[src/rtl/axi_pkg.sv]
// Shared AXI4-Lite read-channel constants and the read arbiter's state encoding.
package axi_pkg;

  localparam logic [1:0] RESP_OKAY   = 2'b00;
  localparam logic [1:0] RESP_SLVERR = 2'b10;

  typedef enum logic [2:0] {
    S_IDLE,
    S_AR,
    S_R,
    S_ERR,
    S_DRAIN
  } arb_state_t;

endpackage

[src/rtl/rr_arbiter2.sv]
// Two-way request picker: round-robin against last_grant, or fixed priority to req[1].
module rr_arbiter2 (
  input  logic [1:0] req,
  input  logic       last_grant,
  input  logic       rr_en,
  output logic [1:0] gnt
);

  always_comb begin
    gnt = 2'b00;
    case (req)
      2'b01:   gnt = 2'b01;
      2'b10:   gnt = 2'b10;
      // Contention: m0 only wins when rotating away from a previous m1 grant.
      2'b11:   gnt = (rr_en && last_grant) ? 2'b01 : 2'b10;
      default: gnt = 2'b00;
    endcase
  end

endmodule

[src/rtl/axi_rd_arbiter.sv]
// Two-master AXI4-Lite read arbiter (AR + R), one outstanding read, with response watchdog.
module axi_rd_arbiter
  import axi_pkg::*;
#(
  parameter int ADDR_W  = 32,
  parameter int DATA_W  = 32,
  parameter bit RR_EN   = 1'b1,
  parameter int TIMEOUT = 255
) (
  input  logic              clk,
  input  logic              rst,
  input  logic [ADDR_W-1:0] m0_araddr,
  input  logic              m0_arvalid,
  output logic              m0_arready,
  output logic [DATA_W-1:0] m0_rdata,
  output logic [1:0]        m0_rresp,
  output logic              m0_rvalid,
  input  logic              m0_rready,
  input  logic [ADDR_W-1:0] m1_araddr,
  input  logic              m1_arvalid,
  output logic              m1_arready,
  output logic [DATA_W-1:0] m1_rdata,
  output logic [1:0]        m1_rresp,
  output logic              m1_rvalid,
  input  logic              m1_rready,
  output logic [ADDR_W-1:0] s_araddr,
  output logic              s_arvalid,
  input  logic              s_arready,
  input  logic [DATA_W-1:0] s_rdata,
  input  logic [1:0]        s_rresp,
  input  logic              s_rvalid,
  output logic              s_rready
);

  localparam int TW = (TIMEOUT > 0) ? $clog2(TIMEOUT + 1) : 1;
  localparam logic [TW-1:0] TMO_LAST = TW'((TIMEOUT > 0) ? TIMEOUT - 1 : 0);
  localparam logic [TW-1:0] TMO_MAX  = '1;

  arb_state_t        state;
  logic              grant;  // 0: m0, 1: m1; doubles as last_grant while idle
  logic [ADDR_W-1:0] addr_q;
  logic [TW-1:0]     tmo_cnt;
  logic [1:0]        pick;
  logic              m_rready;
  logic              r_hs;
  logic              tmo_hit;
  logic              r_vld;
  logic [DATA_W-1:0] r_data;
  logic [1:0]        r_resp;

  rr_arbiter2 u_arb (
    .req       ({m1_arvalid, m0_arvalid}),
    .last_grant(grant),
    .rr_en     (RR_EN),
    .gnt       (pick)
  );

  assign m_rready = grant ? m1_rready : m0_rready;
  assign r_hs     = (state == S_R) && s_rvalid && m_rready;
  assign tmo_hit  = (TIMEOUT != 0) && (tmo_cnt == TMO_LAST);

  always_ff @(posedge clk or negedge rst) begin
    if (!rst) begin
      state   <= S_IDLE;
      grant   <= 1'b0;
      addr_q  <= '0;
      tmo_cnt <= '0;
    end else begin
      case (state)
        S_IDLE: begin
          if (|pick) begin
            grant  <= pick[1];
            addr_q <= pick[1] ? m1_araddr : m0_araddr;
            state  <= S_AR;
          end
        end
        S_AR: begin
          if (s_arready) begin
            tmo_cnt <= '0;
            state   <= S_R;
          end
        end
        S_R: begin
          if (tmo_cnt != TMO_MAX) tmo_cnt <= tmo_cnt + 1'b1;
          // A beat landing on the last allowed cycle beats the watchdog.
          if (r_hs)         state <= S_IDLE;
          else if (tmo_hit) state <= S_ERR;
        end
        S_ERR: begin
          if (m_rready) state <= S_DRAIN;
        end
        S_DRAIN: begin
          if (s_rvalid) state <= S_IDLE;
        end
        default: state <= S_IDLE;
      endcase
    end
  end

  assign s_arvalid = (state == S_AR);
  assign s_araddr  = addr_q;

  always_comb begin
    m0_arready = 1'b0;
    m1_arready = 1'b0;
    s_rready   = 1'b0;
    r_vld      = 1'b0;
    r_data     = '0;
    r_resp     = RESP_OKAY;
    m0_rvalid  = 1'b0;
    m0_rdata   = '0;
    m0_rresp   = RESP_OKAY;
    m1_rvalid  = 1'b0;
    m1_rdata   = '0;
    m1_rresp   = RESP_OKAY;
    case (state)
      S_IDLE: begin
        m0_arready = pick[0] & rst;
        m1_arready = pick[1] & rst;
      end
      S_R: begin
        r_vld    = s_rvalid;
        r_data   = s_rdata;
        r_resp   = s_rresp;
        s_rready = m_rready;
      end
      S_ERR: begin
        r_vld  = 1'b1;
        r_resp = RESP_SLVERR;
      end
      S_DRAIN: s_rready = 1'b1;
      default: ;
    endcase
    if (grant) begin
      m1_rvalid = r_vld;
      m1_rdata  = r_data;
      m1_rresp  = r_resp;
    end else begin
      m0_rvalid = r_vld;
      m0_rdata  = r_data;
      m0_rresp  = r_resp;
    end
  end

endmodule

[config.mk]
export PLATFORM = asap7
export DESIGN_NAME = axi_rd_arbiter
export DESIGN_NICKNAME = d
export VERILOG_FILES = /design/src/rtl/axi_pkg.sv /design/src/rtl/rr_arbiter2.sv /design/src/rtl/axi_rd_arbiter.sv
export SDC_FILE = /design/constraint.sdc
export NUM_CORES = 1
export LEC_CHECK = 0
export ABC_AREA = 1
export BUFFER_PORTS_ARGS = -buffer_cell BUFx2_ASAP7_75t_R
export CORE_MARGIN = 1.5
export CORE_UTILIZATION = 47
export CORNER = TC
export CTS_BUF_LIST = BUFx4_ASAP7_75t_R BUFx8_ASAP7_75t_R BUFx16f_ASAP7_75t_R
export CTS_CLUSTER_DIAMETER = 40
export DETAILED_ROUTE_END_ITERATION = 8
export GPL_TIMING_DRIVEN = 0
export PLACE_DENSITY = 0.83
export SYNTH_ARGS = -nofsm -noshare
export SYNTH_HDL_FRONTEND = slang
export SYNTH_SLANG_ARGS = --single-unit
[constraint.sdc]
# times in ps, capacitances in fF
create_clock -name clk -period 281 [get_ports clk]
set_input_delay 28.1 -clock clk [delete_from_list [all_inputs] [get_ports clk]]
set_output_delay 28.1 -clock clk [all_outputs]
set_load 1 [all_outputs]
[asap7_excerpts/config.mk]
# Excerpt of asap7/config.mk
# A value set with ?= is a default, which the design's own settings replace.
export DONT_USE_CELLS          = *x1p*_ASAP7* *xp*_ASAP7*
export DONT_USE_CELLS          += SDF* ICG*
export PLACE_DENSITY ?= 0.60
export MIN_ROUTING_LAYER       ?= M2
export MIN_CLK_ROUTING_LAYER   ?= M4
export MAX_ROUTING_LAYER       ?= M7
[asap7_excerpts/tech.lef]
# Excerpt of asap7/lef/asap7_tech_1x_201209.lef
LAYER M1
  TYPE ROUTING ;
  DIRECTION VERTICAL ;
  PITCH 0.036 ;
  WIDTH 0.018 ;
END M1
LAYER M2
  TYPE ROUTING ;
  DIRECTION HORIZONTAL ;
  WIDTH 0.018 ;
  PITCH 0.045 0.036 ;
END M2
LAYER M3
  TYPE ROUTING ;
  DIRECTION VERTICAL ;
  PITCH 0.036 ;
  WIDTH 0.018 ;
END M3
LAYER M4
  TYPE ROUTING ;
  DIRECTION HORIZONTAL ;
  PITCH 0.048 ;
  WIDTH 0.024 ;
END M4
LAYER M5
  TYPE ROUTING ;
  DIRECTION VERTICAL ;
  PITCH 0.048 ;
  WIDTH 0.024 ;
END M5
LAYER M6
  TYPE ROUTING ;
  DIRECTION HORIZONTAL ;
  PITCH 0.064 ;
  WIDTH 0.032 ;
END M6
LAYER M7
  TYPE ROUTING ;
  DIRECTION VERTICAL ;
  PITCH 0.064 ;
  WIDTH 0.032 ;
  TYPE ROUTING ;
  DIRECTION VERTICAL ;
END M7
# Excerpt of asap7/lef/asap7sc7p5t_28_R_1x_220121a.lef
SITE asap7sc7p5t
  CLASS CORE ;
  SIZE 0.054 BY 0.270 ;
END asap7sc7p5t
[asap7_excerpts/setRC.tcl]
# Excerpt of asap7/setRC.tcl
# Resistance in kohm and capacitance in fF, per um of wire. Final timing uses extracted values instead.
set_layer_rc -layer M2 -resistance 4.62311E-02 -capacitance 1.84542E-01
set_layer_rc -layer M3 -resistance 3.63251E-02 -capacitance 1.53955E-01
set_layer_rc -layer M4 -resistance 2.03083E-02 -capacitance 1.89434E-01
set_layer_rc -layer M5 -resistance 1.93005E-02 -capacitance 1.71593E-01
set_layer_rc -layer M6 -resistance 1.18619E-02 -capacitance 1.76146E-01
set_layer_rc -layer M7 -resistance 1.25311E-02 -capacitance 1.47030E-01
set_wire_rc -signal -resistance 3.23151E-02 -capacitance 1.73323E-01
set_wire_rc -clock -resistance 5.13971E-02 -capacitance 1.44549E-01
[asap7_excerpts/cells.lib]
/* An excerpt, not the whole library; the values are those that the flow read. Cells: for some kinds
   of gate, the type with the most instances after synthesis of the first run. It also covers part
   of the worst setup path after layout of the first run. Some of that path's arcs have their delay
   table, with only the index points near the path's slews and loads. Further tables are examples,
   with their first few index points only. All files have the units and conditions of the first.
   Other cells, attributes and tables are omitted. */
/* asap7/lib/NLDM/asap7sc7p5t_AO_RVT_TT_nldm_211120.lib.gz */
library (asap7sc7p5t_AO_RVT_TT_nldm_211120) {
  delay_model : table_lookup;
  capacitive_load_unit (1,ff);
  leakage_power_unit : "1pW";
  time_unit : "1ps";
  voltage_unit : "1V";
  nom_temperature : 25;
  nom_voltage : 0.7;
  operating_conditions (PVT_0P7V_25C) {
    process : 1;
    temperature : 25;
    voltage : 0.7;
  }
  cell (AO21x1_ASAP7_75t_R) {
    area : 0.08748;
    leakage_power () {
      value : 121.333;
    }
    pin (Y) {
      direction : output;
      function : "(A1 * A2) + (B)";
    }
    pin (A1) {
      direction : input;
      capacitance : 0.556025;
    }
    pin (A2) {
      direction : input;
      capacitance : 0.57002;
    }
    pin (B) {
      direction : input;
      capacitance : 0.570737;
    }
  }
}
/* asap7/lib/NLDM/asap7sc7p5t_INVBUF_RVT_TT_nldm_220122.lib.gz */
library (asap7sc7p5t_INVBUF_RVT_TT_nldm_211120) {
  lu_table_template (delay_template_7x7_x1) {
    variable_1 : input_net_transition;
    variable_2 : total_output_net_capacitance;
  }
  cell (BUFx12f_ASAP7_75t_R) {
    area : 0.26244;
    pin (Y) {
      direction : output;
      function : "A";
      timing () {
        related_pin : "A";
        timing_sense : positive_unate;
        timing_type : combinational;
        cell_fall (delay_template_7x7_x1) {
          index_1 ("5, 10, 20");
          index_2 ("5.76, 11.52");
          values ( \
            "16.2531, 18.6136", \
            "18.1214, 20.4883", \
            "21.6225, 23.9807" \
          );
        }
      }
    }
    pin (A) {
      direction : input;
      capacitance : 2.34288;
    }
  }
  cell (BUFx6f_ASAP7_75t_R) {
    area : 0.1458;
    pin (Y) {
      direction : output;
      function : "A";
      timing () {
        related_pin : "A";
        timing_sense : positive_unate;
        timing_type : combinational;
        cell_fall (delay_template_7x7_x1) {
          index_1 ("5, 10, 20, 40");
          index_2 ("2.88, 5.76");
          values ( \
            "15.8558, 18.1043", \
            "17.6858, 19.9362", \
            "21.2604, 23.4789", \
            "27.2737, 29.6023" \
          );
        }
      }
    }
    pin (A) {
      direction : input;
      capacitance : 1.20287;
    }
  }
  cell (INVx1_ASAP7_75t_R) {
    area : 0.04374;
    leakage_power () {
      value : 51.1588;
    }
    pin (Y) {
      direction : output;
      function : "!A";
    }
    pin (A) {
      direction : input;
      capacitance : 0.619928;
    }
  }
  cell (INVx4_ASAP7_75t_R) {
    area : 0.08748;
    pin (Y) {
      direction : output;
      function : "!A";
      timing () {
        related_pin : "A";
        timing_sense : negative_unate;
        timing_type : combinational;
        cell_rise (delay_template_7x7_x1) {
          index_1 ("5, 10");
          index_2 ("2.88, 5.76");
          values ( \
            "6.55403, 9.49216", \
            "8.37148, 11.3026" \
          );
        }
      }
    }
    pin (A) {
      direction : input;
      capacitance : 2.33645;
    }
  }
}
/* asap7/lib/NLDM/asap7sc7p5t_OA_RVT_TT_nldm_211120.lib.gz */
library (asap7sc7p5t_OA_RVT_TT_nldm_211120) {
  cell (OAI21x1_ASAP7_75t_R) {
    area : 0.11664;
    leakage_power () {
      value : 140.085;
    }
    pin (Y) {
      direction : output;
      function : "(!A1 * !A2) + (!B)";
    }
    pin (A1) {
      direction : input;
      capacitance : 1.1124;
    }
    pin (A2) {
      direction : input;
      capacitance : 0.952497;
    }
    pin (B) {
      direction : input;
      capacitance : 1.25069;
    }
  }
}
/* asap7/lib/NLDM/asap7sc7p5t_SEQ_RVT_TT_nldm_220123.lib */
library (asap7sc7p5t_SEQ_RVT_TT_nldm_220123) {
  lu_table_template (delay_template_7x7) {
    variable_1 : input_net_transition;
    variable_2 : total_output_net_capacitance;
  }
  power_lut_template (passive_power_template_7x1) {
    variable_1 : input_transition_time;
  }
  cell (DFFASRHQNx1_ASAP7_75t_R) {
    area : 0.37908;
    leakage_power () {
      value : 288.555;
    }
    pin (QN) {
      direction : output;
      function : "IQN";
      timing () {
        related_pin : "CLK";
        timing_sense : non_unate;
        timing_type : rising_edge;
        cell_fall (delay_template_7x7) {
          index_1 ("10, 20, 40, 80");
          index_2 ("0.72, 1.44, 2.88");
          values ( \
            "54.0278, 59.8579, 68.9454", \
            "57.3852, 63.2169, 72.3062", \
            "63.0432, 68.8819, 77.9739", \
            "71.2421, 77.1001, 86.1947" \
          );
        }
      }
    }
    pin (CLK) {
      direction : input;
      capacitance : 0.462899;
      internal_power () {
        when : "(!D * !RESETN * !SETN * !QN)";
        rise_power (passive_power_template_7x1) {
          index_1 ("5, 10, 20");
          values ( \
            "0.267014, 0.264108, 0.259228" \
          );
        }
      }
    }
    pin (D) {
      direction : input;
      capacitance : 0.561679;
    }
    pin (RESETN) {
      direction : input;
      capacitance : 0.73979;
    }
    pin (SETN) {
      direction : input;
      capacitance : 1.07945;
    }
    ff (IQN,IQNN) {
      clear : "!SETN";
      clocked_on : "CLK";
      next_state : "!D";
      preset : "!RESETN";
    }
  }
}
/* asap7/lib/NLDM/asap7sc7p5t_SIMPLE_RVT_TT_nldm_211120.lib.gz */
library (asap7sc7p5t_SIMPLE_RVT_TT_nldm_211120) {
  lu_table_template (delay_template_7x7_x1) {
    variable_1 : input_net_transition;
    variable_2 : total_output_net_capacitance;
  }
  power_lut_template (power_template_7x7_x1) {
    variable_1 : input_transition_time;
    variable_2 : total_output_net_capacitance;
  }
  cell (AND3x1_ASAP7_75t_R) {
    area : 0.08748;
    leakage_power () {
      value : 100.76;
    }
    pin (Y) {
      direction : output;
      function : "(A * B * C)";
      timing () {
        related_pin : "A";
        timing_sense : positive_unate;
        timing_type : combinational;
        cell_fall (delay_template_7x7_x1) {
          index_1 ("5, 10");
          index_2 ("0.72, 1.44");
          values ( \
            "13.8112, 16.4635", \
            "15.6351, 18.288" \
          );
        }
      }
      internal_power () {
        related_pin : "C";
        rise_power (power_template_7x7_x1) {
          index_1 ("5, 10, 20");
          index_2 ("0.72, 1.44");
          values ( \
            "0.0961498, 0.100344", \
            "0.092988, 0.09699", \
            "0.0883267, 0.0919577" \
          );
        }
      }
    }
    pin (A) {
      direction : input;
      capacitance : 0.589755;
    }
    pin (B) {
      direction : input;
      capacitance : 0.553015;
    }
    pin (C) {
      direction : input;
      capacitance : 0.55229;
    }
  }
  cell (NAND2x2_ASAP7_75t_R) {
    area : 0.1458;
    pin (Y) {
      direction : output;
      function : "(!A) + (!B)";
      timing () {
        related_pin : "B";
        timing_sense : negative_unate;
        timing_type : combinational;
        cell_rise (delay_template_7x7_x1) {
          index_1 ("20, 40");
          index_2 ("1.44, 2.88, 5.76");
          values ( \
            "13.4508, 16.9193, 22.8014", \
            "17.9853, 22.6464, 30.0821" \
          );
        }
      }
    }
    pin (A) {
      direction : input;
      capacitance : 1.92205;
    }
    pin (B) {
      direction : input;
      capacitance : 2.03952;
    }
  }
  cell (NOR2x2_ASAP7_75t_R) {
    area : 0.1458;
    pin (Y) {
      direction : output;
      function : "(!A * !B)";
      timing () {
        related_pin : "B";
        timing_sense : negative_unate;
        timing_type : combinational;
        cell_fall (delay_template_7x7_x1) {
          index_1 ("5, 10");
          index_2 ("2.88, 5.76");
          values ( \
            "10.0167, 14.8267", \
            "11.6296, 16.5004" \
          );
        }
      }
    }
    pin (A) {
      direction : input;
      capacitance : 1.93079;
    }
    pin (B) {
      direction : input;
      capacitance : 2.05083;
    }
  }
}
* Word-level counts from Yosys, hierarchy flattened
Cells that the tools add are included.
** Operators by class
- Add/subtract/negate cells :: 1
- Multiplexer cells :: 26
- Reduce and logical (&&, ||, !) cells :: 8
- Bitwise logic cells :: 2
- Equality and inequality tests :: 15
** Operator list (count)
- $mux W32 :: 4
- $mux W3 :: 6
- $mux W8 :: 2
- $pmux W8 S2 :: 1
- $pmux W3 S5 :: 1
- $add A8 B1 Y8 const B :: 1
- $eq A8 B8 Y1 const B :: 1
- $ne A8 B8 Y1 const B :: 1
- $eq A3 B2 Y1 const B :: 2
- $mux W2 :: 3
- $ne A2 B2 Y1 const B :: 3
- $pmux W2 S3 :: 1
- $mux W1 :: 5
- $reduce_and A5 Y1 :: 1
- $eq A2 B2 Y1 const B :: 2
- $ne A2 B1 Y1 const B :: 2
- $pmux W1 S2 :: 2
- $pmux W2 S2 :: 1
- $eq A3 B1 Y1 const B :: 1
- $eq A3 B3 Y1 const B :: 1
- $logic_not A3 Y1 :: 1
- $ne A3 B3 Y1 const B :: 1
- $reduce_and A3 Y1 :: 1
- $and A1 B1 Y1 :: 2
- 5 further kinds :: 6
** Storage, ports and cells
- Output and inout bits :: 106
- Register bits :: 44
- Logic and storage cells :: 56

* Longest topological paths before layout
Gate-level depths: netlist of the first run.
- Depth in word-level cells :: 5
- Gate-level depth with buffers :: 9
- Mapped depth without buffers :: 8

* By module
A second synthesis of the first run with hierarchy kept.
** Unflattened totals
- Cell total of the unflattened synthesis :: 403
- Area total of the unflattened synthesis :: 50.039 µm²
** By module, submodules not included
- axi_rd_arbiter :: sequential area each 16.680 µm², times used 1, area each 49.397 µm², cells an instance 396
- rr_arbiter2 :: sequential area each 0.000 µm², times used 1, area each 0.642 µm², cells an instance 7

* Worst setup path before layout of the first run
Ideal clock, no wire load.
- Kind :: register to output
- From :: reg state[1]
- To :: out m0_rdata[14]
- Arrival :: 237.1 ps
- Slack :: 15.8 ps
- Stages on the path, launching flop included :: 7
- Cell sequence :: DFFASRHQNx1 NOR2x2 NAND2x2 INVx4 BUFx4f BUFx6f AND3x1
** Between the ends
- Longest elaborated chain between the ends :: 3
** RTL lines
- from (decl) :: RTL line axi_rd_arbiter.sv:39 : arb_state_t state;
- from (signal assigned) :: RTL line axi_rd_arbiter.sv:64 : state <= S_IDLE;
- from (signal assigned) :: RTL line axi_rd_arbiter.sv:74 : state <= S_AR;
- from (signal assigned) :: RTL line axi_rd_arbiter.sv:80 : state <= S_R;
- $eq A3 B2 Y1 :: RTL line axi_rd_arbiter.sv:116 : case (state)
- $mux W32 :: RTL line axi_rd_arbiter.sv:116
- $mux W32 :: RTL line axi_rd_arbiter.sv:134 : if (grant) begin
- to (decl) :: RTL line axi_rd_arbiter.sv:15 : output logic [DATA_W-1:0] m0_rdata,
No other way between the ends.

* Final worst setup path of the first run
- From :: reg state[2]
- To :: out m0_rdata[20]
Same word-level chain as after synthesis.

* Cells and area after synthesis of the first run, for the excerpt's cell types
** Cells by type
- INVx1 :: count 78, area 3.412 µm²
- AND3x1 :: count 68, area 5.949 µm²
- DFFASRHQNx1 :: count 44, area 16.680 µm²
- OAI21x1 :: count 43, area 5.016 µm²
- AO21x1 :: count 34, area 2.974 µm²
- BUFx6f :: count 4, area 0.583 µm²
- NOR2x2 :: count 4, area 0.583 µm²
- NAND2x2 :: count 1, area 0.146 µm²
- INVx4 :: count 1, area 0.087 µm²
- other types (20) :: count 124, area 12.291 µm²
- total :: count 401, area 47.720 µm²

* Cell delays on the worst setup path of the routed design of the first run
Extracted parasitics: loads include the wires, and delays are computed at the effective capacitance, not at the whole load.
** Launch
- Kind :: register to output
- Launch clock arrival :: 57.4 ps
** Arcs
- DFFASRHQNx1 :: arc CLK -> QN, edge in and out rise -> fall, input wire delay 0.0 ps, slew at the input 26.3 ps, load 1.27 fF, cell delay 63.6 ps, output arrival 121.0 ps
- BUFx6f :: arc A -> Y, edge in and out fall -> fall, input wire delay 0.1 ps, slew at the input 26.0 ps, load 3.11 fF, cell delay 23.2 ps, output arrival 144.3 ps
- INVx4 :: arc A -> Y, edge in and out fall -> rise, input wire delay 0.3 ps, slew at the input 8.7 ps, load 2.09 fF, cell delay 7.0 ps, output arrival 151.6 ps
- NOR2x2 :: arc B -> Y, edge in and out rise -> fall, input wire delay 0.1 ps, slew at the input 7.3 ps, load 2.98 fF, cell delay 10.7 ps, output arrival 162.5 ps
- NAND2x2 :: arc B -> Y, edge in and out fall -> rise, input wire delay 0.4 ps, slew at the input 22.0 ps, load 3.28 fF, cell delay 18.2 ps, output arrival 181.1 ps
- INVx4 :: arc A -> Y, edge in and out rise -> fall, input wire delay 0.3 ps, slew at the input 23.7 ps, load 5.70 fF, cell delay 13.5 ps, output arrival 195.0 ps
- BUFx6f :: arc A -> Y, edge in and out fall -> fall, input wire delay 0.4 ps, slew at the input 15.6 ps, load 4.92 fF, cell delay 21.1 ps, output arrival 216.5 ps
- BUFx12f :: arc A -> Y, edge in and out fall -> fall, input wire delay 0.3 ps, slew at the input 10.7 ps, load 6.94 fF, cell delay 18.6 ps, output arrival 235.4 ps
- AND3x1 :: arc A -> Y, edge in and out fall -> fall, input wire delay 0.8 ps, slew at the input 9.9 ps, load 0.87 fF, cell delay 16.1 ps, output arrival 252.3 ps
- BUFx3 :: arc A -> Y, edge in and out fall -> fall, input wire delay 0.1 ps, slew at the input 9.3 ps, load 1.49 fF, cell delay 18.1 ps, output arrival 270.6 ps
** At the end point
- Arrival :: 270.8 ps
- Required time :: 252.9 ps
- Slack :: -17.9 ps

==> flow_summary.toml, run 1 <==
[synth]
synth_common_cells = "INVx1, AND3x1, DFFASRHQNx1, OAI21x1, AO21x1"
yosys_register_bits = 44
yosysTopAreaCellShare = 0.350
synth_xor_area_frac = 0.0202
netlist_area_um2 = 47.7
netlist_instances = 401
yosys.cell_count.top_type = "INVx1"
ys_types = 29
synthSimpleGateAreaFrac = 0.228
synth_warnings = 1
synth-seq-area-share = 0.350
synth_comb_area_leader = "compound AO/OA/AOI/OAI gates"
yosys_most_used_dff = "DFFASRHQNx1"
synth_top_cell_by_area = "DFFASRHQNx1"
synthAdderAreaFrac = 0
async_reset_ff_frac = 1.00
synth_compound_area_frac = 0.270
synth.area.top_cells = "DFFASRHQNx1, AND3x1, OAI21x1"
syn_area_per_cell_um2 = 0.119

[clock_tree]
root_buffer = "BUFx4"
clkLatencyLatePin_ps = 57
htreeDepth = 2
cts_buffer_depth = 2
cts_num_sinks = 44
cts_hold_buf = 0
clk_pin_slew_worst_paths_ps = 26
cts_tree = "done"
cts_buffers = 5

[layout]
fin_area_um2 = 69.8
area_delta_synth_final_pct = 46.2
finalNonFillerCells = 747
final_layout_size_suffix_gt1_frac = 0.473
final_nets = 780
fillers = 564
num_antenna_cells = 0

[drt]
wl_per_cell_um = 1.91
drt-total-wl_um = 1420
drcViolationCount = 0
drt_first_pass_iters = 4
first_iter_violations = 116
num_vias = 4533
drtAntennaViolNets = 0
avgViaCountPerCell = 6.07

[sta]
fin_setup_tns_ps = -820
hold_viol_final = 0
setup_violations = 67
fin_hold_ws_ps = 0.871
skew_ps = 4.06
finalWorstSetupSlack_ps = -17.9
slew_violations = 0
worst_slew_pin_slew_ps = 212
period_minus_slack_ps = 299
fmax_ghz = 3.35
max_slew_margin = 0.339
period_share = 1.06
rsz0062_at_grt = "true"

[worst_setup_path]
cp_data_arrival_time_ps = 271
critPathLaunch = "state[2]"
critPathRequiredTime_ps = 253
path_class = "flip-flop to output pin"
cp-start-kind = "flip-flop"
ff2ff_path_depth = 8
reg2reg_slack_ps = 7
r2r_end = "s_araddr[17]"
critPathMaxFanout = 10
endpoint_kind = "output pin"
r2r_start = "state[2]"
cp-endpoint = "m0_rdata[20]"

[pwr]
power_density_nw_per_um2 = 20700
cellLeakagePower_nw = 58.1
swShare = 0.422
ir_worst_vdd_mv = 7.64
fin_total_pwr_mw = 1.45
pwr-share-comb = 0.698
p_int_uw = 835
clkPwrFrac = 0.070
sequentialPowerShare = 0.232
p_sw_uw = 610

[placement]
gp_congestion = 0.541
placement.io_buffers = 211
dp_hpwl_um = 1220
place.detailed.instances = 727
placed_area_um2 = 67.1

[die]
coreArea_um2 = 97.6
die_x_um = 13.1
num_rows = 36
die-area_um2 = 171
initial_core_util = 0.489
ios = 212
fp.dieH_um = 13.1

[run]
maxCapViolations = 0

[global_routing]
grt_pass1_vias = 4427
grt_usage = 0.0979
grt_max_degree = 47
grt_pass1_wl_um = 2160
grt_overflow = 0

[outcome]
status = "complete, but fails checks"
violations = "negative setup slack"

[min_path]
hold_path.class = "input port to asynchronous set/reset pin"
## flip-flops by register name, summed over array words and instances (netlist names)
signal / flops
tmo_cnt: 8
s_araddr: 32
grant: 1
state: 3
## cell usage in the layout (no fill, tap or decap), drive strengths merged
master,n
OR3,2
TIEHI,44
AND3,68
NOR2,21
NOR3,1
AOI21,3
XOR2,3
NAND3,3
BUF,260
NAND2,16
INV,83
OA211,4
OAI22,5
AO21,34
XNOR2,3
OA21,33
AND2,3
OAI21,43
DFFASRHQN,44
AND4,2
## power by group through the flow
stage	Sequential, mW	Combinational, mW	Clock [mW]
CTS	0.335	0.983	0.102
global placement	0.345	0.914	0
global route	0.339	1.06	0.108
floorplan	0.342	0.682	0
finish	0.335	1.01	0.102
detailed placement	0.346	0.928	0
## worst max-delay path: stages (launching register included)
cell and delay [ps]:
DFFASRHQNx1 64, BUFx6f 23, INVx4 7, NOR2x2 11, NAND2x2 18, INVx4 14, BUFx6f 21, BUFx12f 19
AND3x1 16, BUFx3 18
## per-layer routing
metal	share of wire	GRT usage	wire (um)
M2	0.34	0.199	481
M4	0.15	0.0588	219
M3	0.45	0.190	641
M7	0	0	0
M5	0.056	0.0334	80
M6	0	0	0
## layout make-up
cell class                      instances  area (um^2)  area share
Timing Repair Buffer                  225         17.1       0.244
Multi-Input combinational cell        244         24.8       0.355
Tie cell                               44         1.92      0.0276
Inverter                               81         3.67      0.0527
Sequential cell                        44         16.7       0.239
Clock buffer                            6        0.612     0.00878
Tap cell                               72         2.10      0.0301
Buffer                                 29         2.84      0.0407
Clock inverter                          2        0.131     0.00188
## how the worst min path moves through the flow
stage / endpoint / startpoint
after floorplan: grant / rst
after global placement: tmo_cnt[3] / tmo_cnt[3]
after detailed placement: tmo_cnt[3] / tmo_cnt[3]
after CTS: s_araddr[16] / m1_araddr[16]
after global routing: s_araddr[4] / m1_araddr[4]
final: s_araddr[20] / rst
## repair_timing
| action | CTS | global route |
|---|---|---|
| endpoints found under the setup margin | 80 | 85 |
| gates resized for setup | 30 | 8 |
| pin swaps | 1 | 3 |
| setup buffers | 8 | 6 |
## cells by family (layout without fill, tap and decap cells)
kind of cell    Yosys count  after routing
other cells               1             44
simple gates            116            116
flops                    44             44
compound gates          122            122
xor+xnor                  6              6
buf+inv                 112            343
## stage by stage
step,utilization,setup slack (ps)
after floorplan,-,15.8
after global placement,0.687,-18.7
after detailed placement,0.687,-22.4
after CTS,0.707,-18.5
after global routing,0.715,-25.2
final,0.715,-17.9
(Power assumes the default switching activity.)
==> run 2, diff against run 1 <==
CORE_ASPECT_RATIO = 0.75   (was default)
==> flow_summary.toml, run 2 (synthesis results as in run 1) <==
[worst_setup_path]
crit_chain = "BUFx6f -> INVx4 -> NOR2x2 -> NAND2x2 -> INVx4 -> BUFx6f -> BUFx6f -> AND3x1 -> BUFx3"
critPathMaxFanout = 7
slowest_stage = "DFFASRHQNx1"
reg2reg_slack_ps = 13
critical_path.max_stage_delay_ps = 61
path_class = "flip-flop to output pin"
endpoint_kind = "output pin"
critPathRequiredTime_ps = 253
cp-start-kind = "flip-flop"
cpMostUsedCell = "BUFx6f"
cp_data_arrival_time_ps = 276

[pwr]
fin_total_pwr_mw = 1.41
cellLeakagePower_nw = 56.8
ir_worst_vdd_mv = 5.13
power_density_nw_per_um2 = 20500

[run]
maxCapViolations = 0

[sta]
fin_hold_ws_ps = 0.409
skew_ps = 3.10
max_slew_margin = 0.350
finalWorstSetupSlack_ps = -22.8
slew_violations = 0
period_minus_slack_ps = 304
hold_viol_final = 0
worst_slew_pin_slew_ps = 208
setup_violations = 67
rsz0062_at_grt = "true"
fmax_ghz = 3.29
period_share = 1.08

[drt]
drt-total-wl_um = 1460
highest_layer = "M5"
drt_first_pass_iters = 3
drtAntennaViolNets = 0
drcViolationCount = 0
first_iter_violations = 71
wl_m3_um = 701
avgViaCountPerCell = 6.46
m4_length_um = 131
wl_m2_um = 442
num_vias = 4717
wl_per_cell_um = 2.00

[clock_tree]
cts_buffer_depth = 2
cts_num_sinks = 44
root_buffer = "BUFx4"
clkLatencyLatePin_ps = 56
htreeDepth = 2
cts_tree = "done"
cts_hold_buf = 0
cts_buffers = 5
clk_pin_slew_worst_paths_ps = 24

[layout]
final_nets = 776
final_common_cell = "BUFx2"
layout_common_cells = "BUFx2, INVx1, AND3x1"
area_delta_synth_final_pct = 43.8
largest_reg_flops = 32
utilization = 0.706
num_antenna_cells = 0
final_layout_size_suffix_gt1_frac = 0.466
fin_area_um2 = 68.6

[placement]
placement.io_buffers = 211
pre_cts_ws_ps = -24.0
placed_area_um2 = 66.8
gp_congestion = 0.567
dp_hpwl_um = 1230

[die]
num_rows = 31
ios = 212
coreArea_um2 = 97.2
initial_core_util = 0.491
die-area_um2 = 172
fp.dieH_um = 11.7
die_x_um = 14.6

[global_routing]
grt_overflow = 0
grt_max_degree = 47
grt_pass1_wl_um = 2240
grt_usage = 0.102
grt_pass1_vias = 4537

[outcome]
status = "complete, but fails checks"
violations = "negative setup slack"

[min_path]
hold_path.class = "input port to asynchronous set/reset pin"
[run 2: through the flow]
stage / cells / TNS, ps
after floorplan: 444 / 0
after global placement: 717 / -558
after detailed placement: 717 / -760
after CTS: 727 / -1424
after global routing: 730 / -1651
final: 730 / -1092
[run 2: metal layers]
layer / global-route usage / vias to the layer above
M1: - / 1788
M2: 0.196 / 2364
M3: 0.206 / 374
M4: 0.0297 / 191
M5: 0.0666 / 0
M6: 0 / 0
M7: 0 / -
[run 2: repair_timing]
action                                  CTS  global route
pin swaps                                 4             3
cloned                                    1             0
endpoints found under the setup margin   80            79
setup buffers                             6             5
resized for setup                        26             6
[run 2: area by class of cell]
class	instances	area [um^2]
plain buffers	28	2.55
tie cells	44	1.92
clock buffers	5	0.510
multi-input cells	244	24.8
inverters	81	3.66
flip-flops and latches	44	16.7
repair buffers	222	16.8
fillers	561	28.5
well taps	62	1.81
[run 2: critical path: cells and delay by family (launching register included)]
| kind | cells | cell delay, ps |
|---|---|---|
| DFF | 1 | 61 |
| buffers and inverters | 6 | 101 |
| and+or+nand+nor | 3 | 55 |
[run 2: final timing paths]
kind | to | start | cells past startpoint
worst min register to register | tmo_cnt[3] | tmo_cnt[3] | 1
min in group clk | s_araddr[11] | m1_araddr[11] | 3
worst max-delay path | m1_rresp[0] | state[2] | 9
worst max register to register | s_araddr[29] | state[2] | 8
worst min-delay path | s_araddr[2] | rst | 1
max in group asynchronous | tmo_cnt[7] | rst | 1
[run 2: where the power goes]
| group | leakage (nW) | internal [mW] | switching (mW) |
|---|---|---|---|
| registers | 7.78 | 0.304 | 0.0297 |
| clock network | 0.597 | 0.0326 | 0.0545 |
| logic | 48.5 | 0.466 | 0.519 |
==> run 3, diff against run 2 <==
ABC_AREA = default   (was 1)
CORE_UTILIZATION = 46   (was 47)
==> flow_summary.toml, run 3 <==
[synth]
synth_warnings = 1
synth_top_cell_by_area = "DFFASRHQNx1"
synth_common_cells = "INVx1, AND3x1, DFFASRHQNx1, OA211x2"
netlist_instances = 381
syn_area_per_cell_um2 = 0.120
synth-seq-area-share = 0.365
yosysTopAreaCellShare = 0.365
synth.area.top_cells = "DFFASRHQNx1, AND3x1, OA211x2"
ys_types = 27
yosys_most_used_dff = "DFFASRHQNx1"
yosys_register_bits = 44
netlist_area_um2 = 45.6
async_reset_ff_frac = 1.00
yosys.cell_count.top_type = "INVx1"

[clock_tree]
clkLatencyLatePin_ps = 58
cts_buffers = 5
cts_num_sinks = 44
htreeDepth = 2
root_buffer = "BUFx4"
cts_buffer_depth = 2
clk_pin_slew_worst_paths_ps = 26
cts_tree = "done"

[pwr]
swShare = 0.424
cellLeakagePower_nw = 56.9
p_sw_uw = 594
pwr-share-comb = 0.654
p_int_uw = 806
power_density_nw_per_um2 = 20700
ir_worst_vdd_mv = 5.29
sequentialPowerShare = 0.268
clkPwrFrac = 0.077

[sta]
hold_viol_final = 0
slew_violations = 0
skew_ps = 2.88
setup_violations = 67
worst_slew_pin_slew_ps = 204
fin_setup_tns_ps = -1131
period_share = 1.08
max_slew_margin = 0.362
fmax_ghz = 3.31
finalWorstSetupSlack_ps = -21.1
period_minus_slack_ps = 302
rsz0062_at_grt = "true"

[worst_setup_path]
critPathMaxFanout = 10
critPathRequiredTime_ps = 253
slowest_stage = "DFFASRHQNx1"
critical_path.max_stage_delay_ps = 59
cp_data_arrival_time_ps = 274
endpoint_kind = "output pin"
cpMostUsedCell = "BUFx2"
cp-start-kind = "flip-flop"
ff2ff_path_depth = 7
reg2reg_slack_ps = 17
path_class = "flip-flop to output pin"
crit_chain = "BUFx3 -> INVx3 -> AND3x4 -> BUFx2 -> AND3x1 -> BUFx2"

[die]
coreArea_um2 = 95.8
num_rows = 31
die-area_um2 = 169
ios = 212
die_x_um = 14.5
fp.dieH_um = 11.6
initial_core_util = 0.476

[global_routing]
grt_max_degree = 47
grt_usage = 0.104
grt_overflow = 0
grt_pass1_vias = 4466
grt_pass1_wl_um = 2250

[outcome]
status = "complete, but fails checks"
violations = "negative setup slack"

[layout]
utilization = 0.708
num_antenna_cells = 0
largest_reg_flops = 32
regArea_um2 = 16.7
multi_input_area_um2 = 23.2
fillers = 515
area_delta_synth_final_pct = 48.6
final_nets = 758
final_layout_size_suffix_gt1_frac = 0.484
layout_common_cells = "BUFx2, INVx1, AND3x1"
final_common_cell = "BUFx2"
finalNonFillerCells = 715

[placement]
place.detailed.instances = 697
gp_congestion = 0.586
dp_hpwl_um = 1220
placement.io_buffers = 211

[drt]
drt_first_pass_iters = 4
avgViaCountPerCell = 6.57
drcViolationCount = 0
wl_m2_um = 449
first_iter_violations = 67
drt-total-wl_um = 1490
wl_m3_um = 675
drtAntennaViolNets = 0
num_vias = 4695
m4_length_um = 169
wl_per_cell_um = 2.09

[min_path]
hold_path.class = "input port to asynchronous set/reset pin"

[run]
maxCapViolations = 0
-- run 3: cell types whose count changed after synthesis, moves of 22 or more --
cell and change:
NAND2x1 +22, AO21x1 -25, OA211x2 +34, OA21x2 -29, AOI21x1 +34, OAI21x1 -40
-- run 3: logic make-up after synthesis --
logic type	Yosys count	share of synthesized area
other	1	0.000958
xor gates and xnor gates	3	0.0105
and+or+nand+nor	131	0.254
AOI/OAI and AO/OA	95	0.239
buffers and inverters	107	0.130
DFF	44	0.365
-- run 3: area by class of cell --
cell class,count,share of cell area
tie,44,0.0284
tap,62,0.0267
buffer,29,0.0445
clock buffer,6,0.0101
inverter,76,0.0512
multi-input combinational,229,0.342
timing repair buffer,223,0.250
clock inverter,2,0.00172
sequential,44,0.246
-- run 3: path summary, 6_finish.rpt --
path                              start      endpoint
max                            state[1]   m0_rdata[0]
min                                 rst  s_araddr[27]
max reg2reg                       grant  s_araddr[30]
min reg2reg                 s_araddr[9]   s_araddr[9]
max in group asynchronous           rst   s_araddr[5]
min in group clk           m1_araddr[1]   s_araddr[1]
-- run 3: routing by layer --
metal	global-route usage	part of all wire
M2	0.194	0.30
M4	0.0452	0.11
M7	0	0
M5	0.0774	0.13
M3	0.199	0.45
M6	0	0
-- run 3: what timing repair did --
item                                    CTS  global route
setup buffers                             9             0
hold buffers                              1             0
hold endpoints to repair                  1             0
resized for setup                        36            17
cloned                                    1             1
pin swaps                                 3             8
endpoints found under the setup margin   69            90
-- run 3: worst max-delay path: cells and delay by family, from the launching register on --
| family | cells | cell delay (ps) |
|---|---|---|
| buffers and inverters | 4 | 91 |
| AND/OR/NAND/NOR | 2 | 64 |
| flip-flops | 1 | 59 |
-- run 3: through the flow --
stage | area (um^2) | setup slack (ps) | hold slack [ps] | total power, mW
after global routing | 67.8 | -31.3 | 2.82 | 1.46
after floorplan | 47.5 | 33.4 | 6.94 | 0.951
after CTS | 67.3 | -20.8 | 4.39 | 1.38
after detailed placement | 64.7 | -1.32 | 58.0 | 1.21
after global placement | 64.7 | -2.87 | 57.4 | 1.20
final | 67.8 | -21.1 | 0.399 | 1.40
-- run 3: power groups by stage --
stage	combinational (mW)	clock, mW	sequential, mW
after floorplan	0.578	0	0.373
after CTS	0.895	0.109	0.375
after global routing	0.958	0.116	0.382
final	0.917	0.108	0.376
after global placement	0.818	0	0.380
after detailed placement	0.830	0	0.381
